File: src/rtl/board_scan_ctrl.sv
// board_scan_ctrl: sequencer for the 64-square move-generation array.
//   CLR clears the square registers, LOAD streams piece codes from the board
//   RAM (1-cycle read latency), SETTLE waits for ray/knight propagation and
//   then snapshots the hit flags, SCAN emits hit square indices over
//   valid/ready, and DONE pulses once.
// Build option:
//   SCAN_SKIP_EN  defined   -> SCAN jumps straight to the next set snapshot bit
//                 undefined -> SCAN visits every index, one cycle per index
module board_scan_ctrl #(
   parameter int unsigned NUM_SQ     = 64,
   parameter int unsigned PIECE_W    = 6,
   parameter int unsigned SETTLE_CYC = 8
) (
   input  logic               clk,
   input  logic               clear,
   input  logic               start,
   input  logic               engine_color,
   output logic [5:0]         brd_rd_addr,
   input  logic [PIECE_W-1:0] brd_rd_data,
   output logic               sq_clear,
   output logic [NUM_SQ-1:0]  sq_enable,
   output logic [PIECE_W-1:0] sq_piece,
   output logic               sq_color,
   input  logic [NUM_SQ-1:0]  sq_hit,
   output logic               mv_valid,
   input  logic               mv_ready,
   output logic [5:0]         mv_sq,
   output logic [6:0]         mv_count,
   output logic               busy,
   output logic               done
);

   localparam logic [5:0]    LAST_IDX = 6'(NUM_SQ - 1);
   localparam int unsigned   SET_W    = (SETTLE_CYC > 1) ? $clog2(SETTLE_CYC) : 1;
   localparam logic [SET_W-1:0] SET_LAST = SET_W'(SETTLE_CYC - 1);

   typedef enum logic [2:0] {
      IDLE,
      CLR,
      LOAD,
      SETTLE,
      SCAN,
      DONE
   } state_t;

   state_t              state;
   state_t              state_n;

   logic [5:0]          load_idx;
   logic [SET_W-1:0]    settle_cnt;
   logic [5:0]          scan_idx;
   logic [NUM_SQ-1:0]   snap;

   // Scan lookahead: the square to present this cycle and how SCAN advances
   logic                scan_hit;
   logic [5:0]          scan_pos;
   logic                scan_adv;
   logic                scan_last;
   logic                mv_xfer;
`ifdef SCAN_SKIP_EN
   logic [NUM_SQ-1:0]   remain;
`endif

   // Locate the square to present: next set snapshot bit (skip) or the current index
   always_comb begin
      scan_hit = 1'b0;
      scan_pos = scan_idx;
`ifdef SCAN_SKIP_EN
      remain = snap & ({NUM_SQ{1'b1}} << scan_idx);
      for (int unsigned i = 0; i < NUM_SQ; i++) begin
         if (remain[i] && !scan_hit) begin
            scan_hit = 1'b1;
            scan_pos = 6'(i);
         end
      end
      // No remaining bits ends the scan; otherwise the transfer of the top square does
      scan_last = !scan_hit || (mv_ready && (scan_pos == LAST_IDX));
`else
      scan_hit  = snap[scan_idx];
      scan_last = (scan_idx == LAST_IDX) && (!scan_hit || mv_ready);
`endif
      scan_adv = !scan_hit || mv_ready;
      mv_xfer  = (state == SCAN) && scan_hit && mv_ready;
   end

   // State register
   always_ff @(posedge clk or posedge clear) begin
      if (clear) begin
         state <= IDLE;
      end else begin
         state <= state_n;
      end
   end

   // Next-state logic
   always_comb begin
      state_n = state;
      case (state)
         IDLE:    if (start) state_n = CLR;
         CLR:     state_n = LOAD;
         LOAD:    if (load_idx == LAST_IDX) state_n = SETTLE;
         SETTLE:  if (settle_cnt == SET_LAST) state_n = SCAN;
         SCAN:    if (scan_last) state_n = DONE;
         DONE:    state_n = IDLE;
         default: state_n = IDLE;
      endcase
   end

   // Datapath registers: counters, hit snapshot, latched colour and move count
   always_ff @(posedge clk or posedge clear) begin
      if (clear) begin
         load_idx   <= '0;
         settle_cnt <= '0;
         scan_idx   <= '0;
         snap       <= '0;
         sq_color   <= 1'b0;
         mv_count   <= '0;
      end else begin
         case (state)
            IDLE: begin
               if (start) begin
                  sq_color <= engine_color;
                  mv_count <= '0;
               end
            end
            CLR: begin
               load_idx <= '0;
            end
            LOAD: begin
               load_idx   <= load_idx + 6'd1;
               settle_cnt <= '0;
            end
            SETTLE: begin
               settle_cnt <= settle_cnt + 1'b1;
               if (settle_cnt == SET_LAST) begin
                  snap     <= sq_hit;
                  scan_idx <= '0;
               end
            end
            SCAN: begin
               if (mv_xfer) mv_count <= mv_count + 7'd1;
               if (scan_adv) scan_idx <= scan_pos + 6'd1;
            end
            default: ;
         endcase
      end
   end

   // Output decode from state and counters
   always_comb begin
      brd_rd_addr = '0;
      sq_clear    = 1'b0;
      sq_enable   = '0;
      sq_piece    = '0;
      mv_valid    = 1'b0;
      mv_sq       = '0;
      busy        = 1'b0;
      done        = 1'b0;
      case (state)
         CLR: begin
            busy     = 1'b1;
            sq_clear = 1'b1;
         end
         LOAD: begin
            busy        = 1'b1;
            sq_enable   = {{(NUM_SQ-1){1'b0}}, 1'b1} << load_idx;
            sq_piece    = brd_rd_data;
            // Address runs one ahead of the square being loaded, parking on the last
            brd_rd_addr = (load_idx == LAST_IDX) ? LAST_IDX : load_idx + 6'd1;
         end
         SETTLE: begin
            busy = 1'b1;
         end
         SCAN: begin
            busy     = 1'b1;
            mv_valid = scan_hit;
            mv_sq    = scan_hit ? scan_pos : '0;
         end
         DONE: begin
            busy = 1'b1;
            done = 1'b1;
         end
         default: ;
      endcase
   end

endmodule
File: config.mk
export PLATFORM = ihp-sg13g2
export DESIGN_NAME = board_scan_ctrl
export DESIGN_NICKNAME = d
export VERILOG_FILES = /design/src/rtl/board_scan_ctrl.sv
export SDC_FILE = /design/constraint.sdc
export NUM_CORES = 1
export LEC_CHECK = 0
export ABC_AREA = 1
export BUFFER_PORTS_ARGS = -buffer_cell sg13g2_buf_2
export CAP_MARGIN = 40
export CORE_MARGIN = 20
export CORE_UTILIZATION = 50
export DETAILED_ROUTE_END_ITERATION = 6
export GPL_TIMING_DRIVEN = 0
export PLACE_DENSITY = 0.83
export SKIP_LAST_GASP = 1
export SYNTH_ARGS = -nofsm -noshare
export SYNTH_HDL_FRONTEND = slang
export SYNTH_SLANG_ARGS = --single-unit
File: constraint.sdc
create_clock -name clk -period 3.29 [get_ports clk]
set_input_delay 0.8225 -clock clk [delete_from_list [all_inputs] [get_ports clk]]
set_output_delay 0.8225 -clock clk [all_outputs]
set_load 0.005 [all_outputs]
==> impl_results.html, run 1 <==
<table>
<tr><th>Metric</th><th>Value</th></tr>
<tr><th colspan="2">GRT</th></tr>
<tr><td>First-pass GRT wire length</td><td>36190 um</td></tr>
<tr><td>Initial antenna violation count</td><td>0</td></tr>
<tr><td>Vias in the first global route</td><td>5265</td></tr>
<tr><td>Total grt overflow</td><td>0</td></tr>
<tr><td>Total global routing track utilization</td><td>0.1016</td></tr>
<tr><td>Largest net degree at the start of global routing</td><td>17</td></tr>
<tr><th colspan="2">Drt</th></tr>
<tr><td>Via Count</td><td>5185</td></tr>
<tr><td>DRC Markers</td><td>0</td></tr>
<tr><td>Routed wire length</td><td>23940 um</td></tr>
<tr><td>Initial drt markers</td><td>275</td></tr>
<tr><td>Wire length per cell after detailed routing</td><td>27.55 um</td></tr>
<tr><td>Antenna Violating Nets Remaining</td><td>0</td></tr>
<tr><td>Detailed Routing Iterations Pass 1</td><td>5</td></tr>
<tr><td>Routed vias/inst</td><td>5.967</td></tr>
<tr><th colspan="2">CTS</th></tr>
<tr><td>Number of buffers inserted by hold repair at cts</td><td>0</td></tr>
<tr><td>CTS root buffer</td><td>buf_4</td></tr>
<tr><td>Post-cts resize count</td><td>0</td></tr>
<tr><td>Number of buffers inserted during clock tree synthesis</td><td>17</td></tr>
<tr><td>CTS HTree Levels</td><td>4</td></tr>
<tr><td>Clock-pin slew on the worst setup and hold paths</td><td>0.04 ns</td></tr>
<tr><td>CTS sink cnt</td><td>90</td></tr>
<tr><td>Post-CTS setup buffer count</td><td>0</td></tr>
<tr><td>Clock tree from TritonCTS</td><td>built</td></tr>
<tr><td>Worst-Skew Late Latency</td><td>0.34 ns</td></tr>
<tr><td>Buffer levels on the longest clock path</td><td>2</td></tr>
<tr><th colspan="2">Synthesis</th></tr>
<tr><td>Count of synthesis-stage warnings from yosys</td><td>1</td></tr>
<tr><td>Seq/Total Area, Yosys</td><td>0.4682</td></tr>
<tr><td>Post-synthesis area per instance</td><td>14.99 sq um</td></tr>
<tr><td>Post-synthesis cell area</td><td>9417 sq um</td></tr>
<tr><td>Netlist cell types</td><td>24</td></tr>
<tr><td>Cell type with the largest total area after synthesis</td><td>dfrbpq_1</td></tr>
<tr><td>Post-Syn Instances</td><td>628</td></tr>
<tr><td>Post-synthesis net count</td><td>703</td></tr>
<tr><td>Dominant cells by area after synthesis</td><td>dfrbpq_1 47%, mux2_1 11%, nor2_1 8.6%, nand3_1 6.8%, nand2_1 6.6%</td></tr>
<tr><td>Post-synthesis register bit count</td><td>90</td></tr>
<tr><td>Most common flop cell mapped by yosys</td><td>dfrbpq_1</td></tr>
<tr><td>Synth top area share</td><td>0.4682</td></tr>
<tr><th colspan="2">Finish</th></tr>
<tr><td>Layout cell share with drive strength beyond 1</td><td>0.2566</td></tr>
<tr><td>Number of nets in the layout</td><td>940</td></tr>
<tr><td>Number of antenna cells inserted</td><td>0</td></tr>
<tr><td>Fin cells</td><td>869</td></tr>
<tr><td>Area grow syn2layout</td><td>24.55%</td></tr>
<tr><td>Final standard cell utilization of the core</td><td>0.6480</td></tr>
<tr><td>Final Instance Area</td><td>11730 sq um</td></tr>
<tr><th colspan="2">STA</th></tr>
<tr><td>Final critical-path share of the clock period</td><td>0.8778</td></tr>
<tr><td>Max-fanout violation count</td><td>1</td></tr>
<tr><td>Setup TNS</td><td>0 ns</td></tr>
<tr><td>Clock period minus final worst setup slack</td><td>2.888 ns</td></tr>
<tr><td>Worst path setup slack after routing</td><td>0.4021 ns</td></tr>
<tr><td>Worst Hold Slack</td><td>0.2966 ns</td></tr>
<tr><td>Number of setup violations in the final report</td><td>0</td></tr>
<tr><td>Final count of pins violating max slew</td><td>0</td></tr>
<tr><td>Transition at the pin with the smallest max-transition slack</td><td>0.3015 ns</td></tr>
<tr><td>Top achievable clock speed</td><td>0.3463 GHz</td></tr>
<tr><td>Setup repair after global routing missed its margin</td><td>no</td></tr>
<tr><td>Final clock skew</td><td>0.007654 ns</td></tr>
<tr><td>Relative slew slack</td><td>0.8798</td></tr>
<tr><td>Final hold violation count</td><td>0</td></tr>
<tr><th colspan="2">Floorplan</th></tr>
<tr><td>Core footprint</td><td>18100 sq um</td></tr>
<tr><td>Total die area</td><td>31410 sq um</td></tr>
<tr><td>Width of the die</td><td>177.2 um</td></tr>
<tr><td>Starting density of the core</td><td>0.5203</td></tr>
<tr><td>Tapcell count</td><td>0</td></tr>
<tr><td>IO Count</td><td>169</td></tr>
<tr><td>Number of placement rows</td><td>35</td></tr>
<tr><td>Die height</td><td>177.2 um</td></tr>
<tr><th colspan="2">Power and ir drop</th></tr>
<tr><td>Total power divided by cell area</td><td>191.1 nW/um^2</td></tr>
<tr><td>Max IR drop VDD</td><td>3.645 mV</td></tr>
<tr><td>LEAKAGE</td><td>468.4 nW</td></tr>
<tr><td>Design Power</td><td>2.241 mW</td></tr>
<tr><th colspan="2">Run</th></tr>
<tr><td>Max capacitance violation total</td><td>0</td></tr>
<tr><th colspan="2">Placement</th></tr>
<tr><td>Number of placed cells counting well taps</td><td>844</td></tr>
<tr><td>Placed cell areas</td><td>11290 sq um</td></tr>
<tr><td>Pre-CTS WS</td><td>0.7732 ns</td></tr>
<tr><td>Buffers on Ports</td><td>168</td></tr>
<tr><td>Weighted congestion at the end of routability-driven global placement</td><td>0.5482</td></tr>
<tr><td>Estimated wirelength of the detail-placed design</td><td>19520 um</td></tr>
<tr><th colspan="2">Setup path</th></tr>
<tr><td>Critical Path Source Type</td><td>flip-flop</td></tr>
<tr><td>WP data arrival</td><td>2.07 ns</td></tr>
<tr><td>Worst endpoint required time</td><td>2.47 ns</td></tr>
<tr><td>Startpoint-to-endpoint class of the critical path</td><td>reg2out</td></tr>
<tr><td>Critical Path, Cell by Cell</td><td>buf_8, buf_1, buf_8, buf_1, nand3_1, nand3_1, nor2_1, nor2_1, nand2_1, nand3_1, nand3_1, buf_4, a21oi_1, buf_2</td></tr>
<tr><td>Slowest stage cell on the critical path</td><td>dfrbpq_1</td></tr>
<tr><td>Delay contributed by the slowest stage of the critical path</td><td>0.24 ns</td></tr>
<tr><td>CP dominant cell by count</td><td>nand3_1</td></tr>
<tr><td>Maximum fanout along the worst path</td><td>8</td></tr>
<tr><td>Crit. End Element</td><td>output pin</td></tr>
<tr><th colspan="2">Run status</th></tr>
<tr><td>Status</td><td>finished, violations left</td></tr>
<tr><td>Failing checks</td><td>max-fanout violations</td></tr>
<tr><th colspan="2">Min path</th></tr>
<tr><td>Hold Crit Class</td><td>reg2reg</td></tr>
</table>
-- flip-flops by register name (all words and copies together), names as in the netlist --
register,count
load_idx,6
mv_count,7
scan_idx,6
settle_cnt,3
snap,64
sq_color,1
state,3
-- worst max-delay path, delay by kind of cell (launching register included) --
kind            cells  cell delay [ns]
compound gates      1             0.09
buf+inv             6             0.85
flops               1             0.24
simple gates        7             0.56
-- final timing paths --
check                                 start          end  slack [ns]  cells after the start
max in group asynchronous             clear     snap[19]        1.80                      5
worst max-delay path            scan_idx[0]     mv_sq[0]        0.40                     14
min in group asynchronous             clear     snap[29]        0.94                      3
worst max register to register  scan_idx[0]  scan_idx[1]        1.00                     18
worst min register to register     snap[25]     snap[25]        0.30                      2
worst min-delay path               snap[25]     snap[25]        0.30                      2
-- routing by layer --
layer | track usage | vias to the layer above | wire, um
Metal1 | - | 2615 | -
Metal2 | 0.2650 | 2372 | 12500
Metal3 | 0.1530 | 198 | 10280
Metal4 | 0.001888 | 0 | 1155
Metal5 | 0 | - | 0
-- cell usage after synthesis, types with 2 or more instances --
cell type  count
a21oi_1       33
a22oi_1        2
buf_1         20
buf_2          8
buf_4          6
buf_8          6
dfrbpq_1      90
inv_1         43
inv_2          7
mux2_1        55
nand2_1       85
nand2_2        6
nand2b_1      18
nand3_1       71
nand4_1       16
nor2_1       112
nor2_2         2
nor2b_1       11
nor3_1        18
o21ai_1       15
-- final cells by class --
type                       count  area [sq um]
multi-input combinational    447          4266
clock inverter                 6         32.66
sequential                    90          4409
inverter                      51         295.7
timing repair buffer         218          1887
fill                         949          6370
clock buffer                  17         391.9
buffer                        40         446.3
-- power breakdown --
part	switching [mW]	internal, mW
logic	0.0372	0.0509
clock network	0.283	0.372
registers	0.0129	1.48
total	0.333	1.91
-- layout by cell type, fill, tap and decap left out --
| cell | synthesis | routed |
|---|---|---|
| buf_2 | 8 | 176 |
| nor2_1 | 112 | 112 |
| dfrbpq_1 | 90 | 90 |
| nand2_1 | 85 | 85 |
| nand3_1 | 71 | 71 |
| buf_1 | 20 | 70 |
| mux2_1 | 55 | 55 |
| inv_1 | 43 | 49 |
| a21oi_1 | 33 | 33 |
| buf_8 | 6 | 22 |
| nand2b_1 | 18 | 18 |
| nor3_1 | 18 | 18 |
| nand4_1 | 16 | 16 |
| o21ai_1 | 15 | 15 |
| nor2b_1 | 11 | 11 |
| inv_2 | 7 | 7 |
| buf_4 | 6 | 7 |
| nand2_2 | 6 | 6 |
| nor2_2 | 2 | 2 |
| a22oi_1 | 2 | 2 |
| inv_4 | 1 | 1 |
| nor3_2 | 1 | 1 |
| nor4_1 | 1 | 1 |
| nor4_2 | 1 | 1 |
-- cell families (layout without fill, tap and decap cells) --
group	Yosys count	count (layout)	synth area share
AOI/OAI and AO/OA	50	50	0.04855
buffers and inverters	91	332	0.07881
DFF	90	90	0.4682
muxes	55	55	0.1060
and+or+nand+nor	342	342	0.2985
No activity file was read; power rests on OpenSTA's default activity.
==> run 2: changes to the inputs <==
--- a/config.mk
+++ b/config.mk
@@ -5,7 +5,6 @@
 export SDC_FILE = /design/constraint.sdc
 export NUM_CORES = 1
 export LEC_CHECK = 0
-export ABC_AREA = 1
 export BUFFER_PORTS_ARGS = -buffer_cell sg13g2_buf_2
 export CAP_MARGIN = 40
 export CORE_MARGIN = 20
==> impl_results.html, run 2 <==
<table>
<tr><th>Metric</th><th>Value</th></tr>
<tr><th colspan="2">CTS</th></tr>
<tr><td>CTS HTree Levels</td><td>4</td></tr>
<tr><td>Buffer levels on the longest clock path</td><td>2</td></tr>
<tr><td>Clock tree from TritonCTS</td><td>built</td></tr>
<tr><td>CTS sink cnt</td><td>90</td></tr>
<tr><td>Number of buffers inserted during clock tree synthesis</td><td>17</td></tr>
<tr><td>Clock-pin slew on the worst setup and hold paths</td><td>0.04 ns</td></tr>
<tr><td>Worst-Skew Late Latency</td><td>0.34 ns</td></tr>
<tr><td>CTS root buffer</td><td>buf_4</td></tr>
<tr><td>Post-cts resize count</td><td>0</td></tr>
<tr><td>Post-CTS setup buffer count</td><td>0</td></tr>
<tr><td>Number of buffers inserted by hold repair at cts</td><td>0</td></tr>
<tr><th colspan="2">Synthesis</th></tr>
<tr><td>Seq/Total Area, Yosys</td><td>0.4793</td></tr>
<tr><td>Most common flop cell mapped by yosys</td><td>dfrbpq_1</td></tr>
<tr><td>Dominant cells by area after synthesis</td><td>dfrbpq_1 48%, mux2_1 15%, nor2_1 6.9%, mux4_1 5.8%, nand2_1 3.1%</td></tr>
<tr><td>Netlist cell types</td><td>36</td></tr>
<tr><td>Post-synthesis cell area</td><td>9199 sq um</td></tr>
<tr><td>Post-synthesis register bit count</td><td>90</td></tr>
<tr><td>Post-synthesis net count</td><td>577</td></tr>
<tr><td>Post-synthesis area per instance</td><td>18.32 sq um</td></tr>
<tr><td>Count of synthesis-stage warnings from yosys</td><td>1</td></tr>
<tr><td>Most frequently used cell type in the post-synthesis netlist</td><td>dfrbpq_1</td></tr>
<tr><td>Cell types with the highest counts after synthesis</td><td>90 x dfrbpq_1, 87 x nor2_1, 75 x mux2_1, 39 x nand2_1, 25 x o21ai_1</td></tr>
<tr><td>Synth top area share</td><td>0.4793</td></tr>
<tr><td>Cell type with the largest total area after synthesis</td><td>dfrbpq_1</td></tr>
<tr><td>Post-Syn Instances</td><td>502</td></tr>
<tr><th colspan="2">Drt</th></tr>
<tr><td>Via Count</td><td>4436</td></tr>
<tr><td>Detailed Routing Iterations Pass 1</td><td>6</td></tr>
<tr><td>Initial drt markers</td><td>203</td></tr>
<tr><td>DRC Markers</td><td>0</td></tr>
<tr><td>Wire length per cell after detailed routing</td><td>29.55 um</td></tr>
<tr><td>Routed wire length</td><td>21660 um</td></tr>
<tr><td>Antenna Violating Nets Remaining</td><td>0</td></tr>
<tr><td>Routed vias/inst</td><td>6.052</td></tr>
<tr><th colspan="2">STA</th></tr>
<tr><td>Final count of pins violating max slew</td><td>0</td></tr>
<tr><td>Setup repair after global routing missed its margin</td><td>no</td></tr>
<tr><td>Final clock skew</td><td>0.01182 ns</td></tr>
<tr><td>Final hold violation count</td><td>0</td></tr>
<tr><td>Final critical-path share of the clock period</td><td>0.9410</td></tr>
<tr><td>Relative slew slack</td><td>0.8531</td></tr>
<tr><td>Max-fanout violation count</td><td>1</td></tr>
<tr><td>Clock period minus final worst setup slack</td><td>3.096 ns</td></tr>
<tr><td>Transition at the pin with the smallest max-transition slack</td><td>0.3684 ns</td></tr>
<tr><td>Number of setup violations in the final report</td><td>0</td></tr>
<tr><td>Top achievable clock speed</td><td>0.3230 GHz</td></tr>
<tr><td>Setup TNS</td><td>0 ns</td></tr>
<tr><th colspan="2">Finish</th></tr>
<tr><td>Area of the multi-input gates</td><td>4231 sq um</td></tr>
<tr><td>Number of antenna cells inserted</td><td>0</td></tr>
<tr><td>Final Instance Area</td><td>11440 sq um</td></tr>
<tr><td>Most common library cell in the layout ignoring fill and taps</td><td>buf_2</td></tr>
<tr><td>Number of nets in the layout</td><td>804</td></tr>
<tr><td>Layout cell share with drive strength beyond 1</td><td>0.2933</td></tr>
<tr><td>Storage cell area</td><td>4409 sq um</td></tr>
<tr><td>Most flops, register</td><td>snap</td></tr>
<tr><td>Area grow syn2layout</td><td>24.34%</td></tr>
<tr><td>Registers with the most flip-flops</td><td>snap x64, mv_count x7</td></tr>
<tr><td>Flip-flop count of the largest register after layout</td><td>64</td></tr>
<tr><td>Top library cells by usage in the layout, fill and taps aside</td><td>180 x buf_2, 90 x dfrbpq_1, 87 x nor2_1</td></tr>
<tr><td>Number of filler cells placed in the layout</td><td>872</td></tr>
<tr><th colspan="2">GRT</th></tr>
<tr><td>Largest net degree at the start of global routing</td><td>17</td></tr>
<tr><td>Total global routing track utilization</td><td>0.09364</td></tr>
<tr><td>Vias in the first global route</td><td>4536</td></tr>
<tr><td>First-pass GRT wire length</td><td>32900 um</td></tr>
<tr><td>Total grt overflow</td><td>0</td></tr>
<tr><td>Initial antenna violation count</td><td>0</td></tr>
<tr><th colspan="2">Setup path</th></tr>
<tr><td>Crit Reg-Reg Startpoint</td><td>scan_idx[1]</td></tr>
<tr><td>Maximum fanout along the worst path</td><td>8</td></tr>
<tr><td>WP data arrival</td><td>2.27 ns</td></tr>
<tr><td>Delay contributed by the slowest stage of the critical path</td><td>0.30 ns</td></tr>
<tr><td>Startpoint-to-endpoint class of the critical path</td><td>reg2out</td></tr>
<tr><td>Critical Path Source Type</td><td>flip-flop</td></tr>
<tr><td>Start point of the critical path</td><td>scan_idx[1]</td></tr>
<tr><td>Slowest stage cell on the critical path</td><td>buf_1</td></tr>
<tr><td>Crit. End Element</td><td>output pin</td></tr>
<tr><td>Critical Path, Cell by Cell</td><td>buf_16, buf_1, buf_16, buf_1, mux4_1, nor3_1, or4_1, nor3_2, nor2_2, nor2_1, buf_2</td></tr>
<tr><td>Delay-heaviest family, CP</td><td>buffers and inverters</td></tr>
<tr><td>Crit path buf inv count</td><td>5</td></tr>
<tr><td>Worst endpoint required time</td><td>2.47 ns</td></tr>
<tr><th colspan="2">Power and ir drop</th></tr>
<tr><td>Max IR drop VDD</td><td>3.840 mV</td></tr>
<tr><td>Total power divided by cell area</td><td>304.2 nW/um^2</td></tr>
<tr><td>LEAKAGE</td><td>487.1 nW</td></tr>
<tr><th colspan="2">Floorplan</th></tr>
<tr><td>Die height</td><td>175.6 um</td></tr>
<tr><td>Tapcell count</td><td>0</td></tr>
<tr><td>Total die area</td><td>30850 sq um</td></tr>
<tr><td>IO Count</td><td>169</td></tr>
<tr><td>Width of the die</td><td>175.6 um</td></tr>
<tr><td>Number of placement rows</td><td>35</td></tr>
<tr><td>Core footprint</td><td>17910 sq um</td></tr>
<tr><td>Starting density of the core</td><td>0.5137</td></tr>
<tr><th colspan="2">Min path</th></tr>
<tr><td>Worst min-delay path startpoint</td><td>snap[37]</td></tr>
<tr><td>Hold Crit Class</td><td>reg2reg</td></tr>
<tr><th colspan="2">Placement</th></tr>
<tr><td>Weighted congestion at the end of routability-driven global placement</td><td>0.5663</td></tr>
<tr><td>Estimated wirelength of the detail-placed design</td><td>17710 um</td></tr>
<tr><td>Placed cell areas</td><td>11010 sq um</td></tr>
<tr><td>Buffers on Ports</td><td>168</td></tr>
<tr><th colspan="2">Run</th></tr>
<tr><td>Max capacitance violation total</td><td>0</td></tr>
<tr><th colspan="2">Run status</th></tr>
<tr><td>Failing checks</td><td>max-fanout violations</td></tr>
<tr><td>Status</td><td>finished, violations left</td></tr>
</table>
-- run 2: routing by layer --
metal   vias up  wire length (um)  GRT usage
Metal3       90              8925     0.1350
Metal2     2070             12190     0.2521
Metal4        2               543   0.001766
Metal5        -                 1          0
Metal1     2274                 -          -
-- run 2: worst paths after layout --
path | end | slack (ns) | cells past startpoint
max | mv_sq[0] | 0.19 | 11
min | snap[37] | 0.32 | 1
max reg2reg | mv_count[6] | 1.05 | 11
min reg2reg | snap[37] | 0.32 | 1
max in group asynchronous | scan_idx[2] | 1.69 | 5
min in group asynchronous | snap[31] | 0.89 | 3
-- run 2: power by group --
part           switching (mW)  total (mW)  internal (mW)
logic                   0.541        1.10          0.563
clock network           0.278       0.650          0.372
registers              0.0658        1.73           1.66
total                   0.884        3.48           2.59
-- run 2: logic make-up (layout without fill, tap and decap cells) --
family                    Yosys count  count (layout)  share of synthesized area
AOI/OAI and AO/OA                  47              47                    0.05107
xor gates and xnor gates            2               2                   0.003156
buffers and inverters              58             289                    0.06075
DFF                                90              90                     0.4793
muxes                              89              89                     0.2059
and+or+nand+nor                   216             216                     0.1998
-- run 2: metrics by stage --
step / hold slack (ns) / total power, mW / cells / setup WS (ns) / utilization
2_1_floorplan: 0.2877 / 2.509 / 502 / 0.7048 / -
3_3_place_gp: 0.3050 / 2.762 / 670 / 0.1566 / 0.5988
3_5_place_dp: 0.3106 / 2.836 / 710 / 0.5286 / 0.6150
4_1_cts: 0.3203 / 3.486 / 733 / 0.1684 / 0.6387
5_1_grt: 0.3248 / 3.623 / 733 / 0.04552 / 0.6387
6_report: 0.3167 / 3.479 / 733 / 0.1941 / 0.6387
-- run 2: layout make-up --
| cell class | instances | area share |
|---|---|---|
| clock inverter | 6 | 0.002855 |
| timing repair buffer | 208 | 0.1586 |
| inverter | 18 | 0.009200 |
| buffer | 40 | 0.03966 |
| sequential | 90 | 0.3855 |
| clock buffer | 17 | 0.03426 |
| multi-input combinational | 354 | 0.3699 |
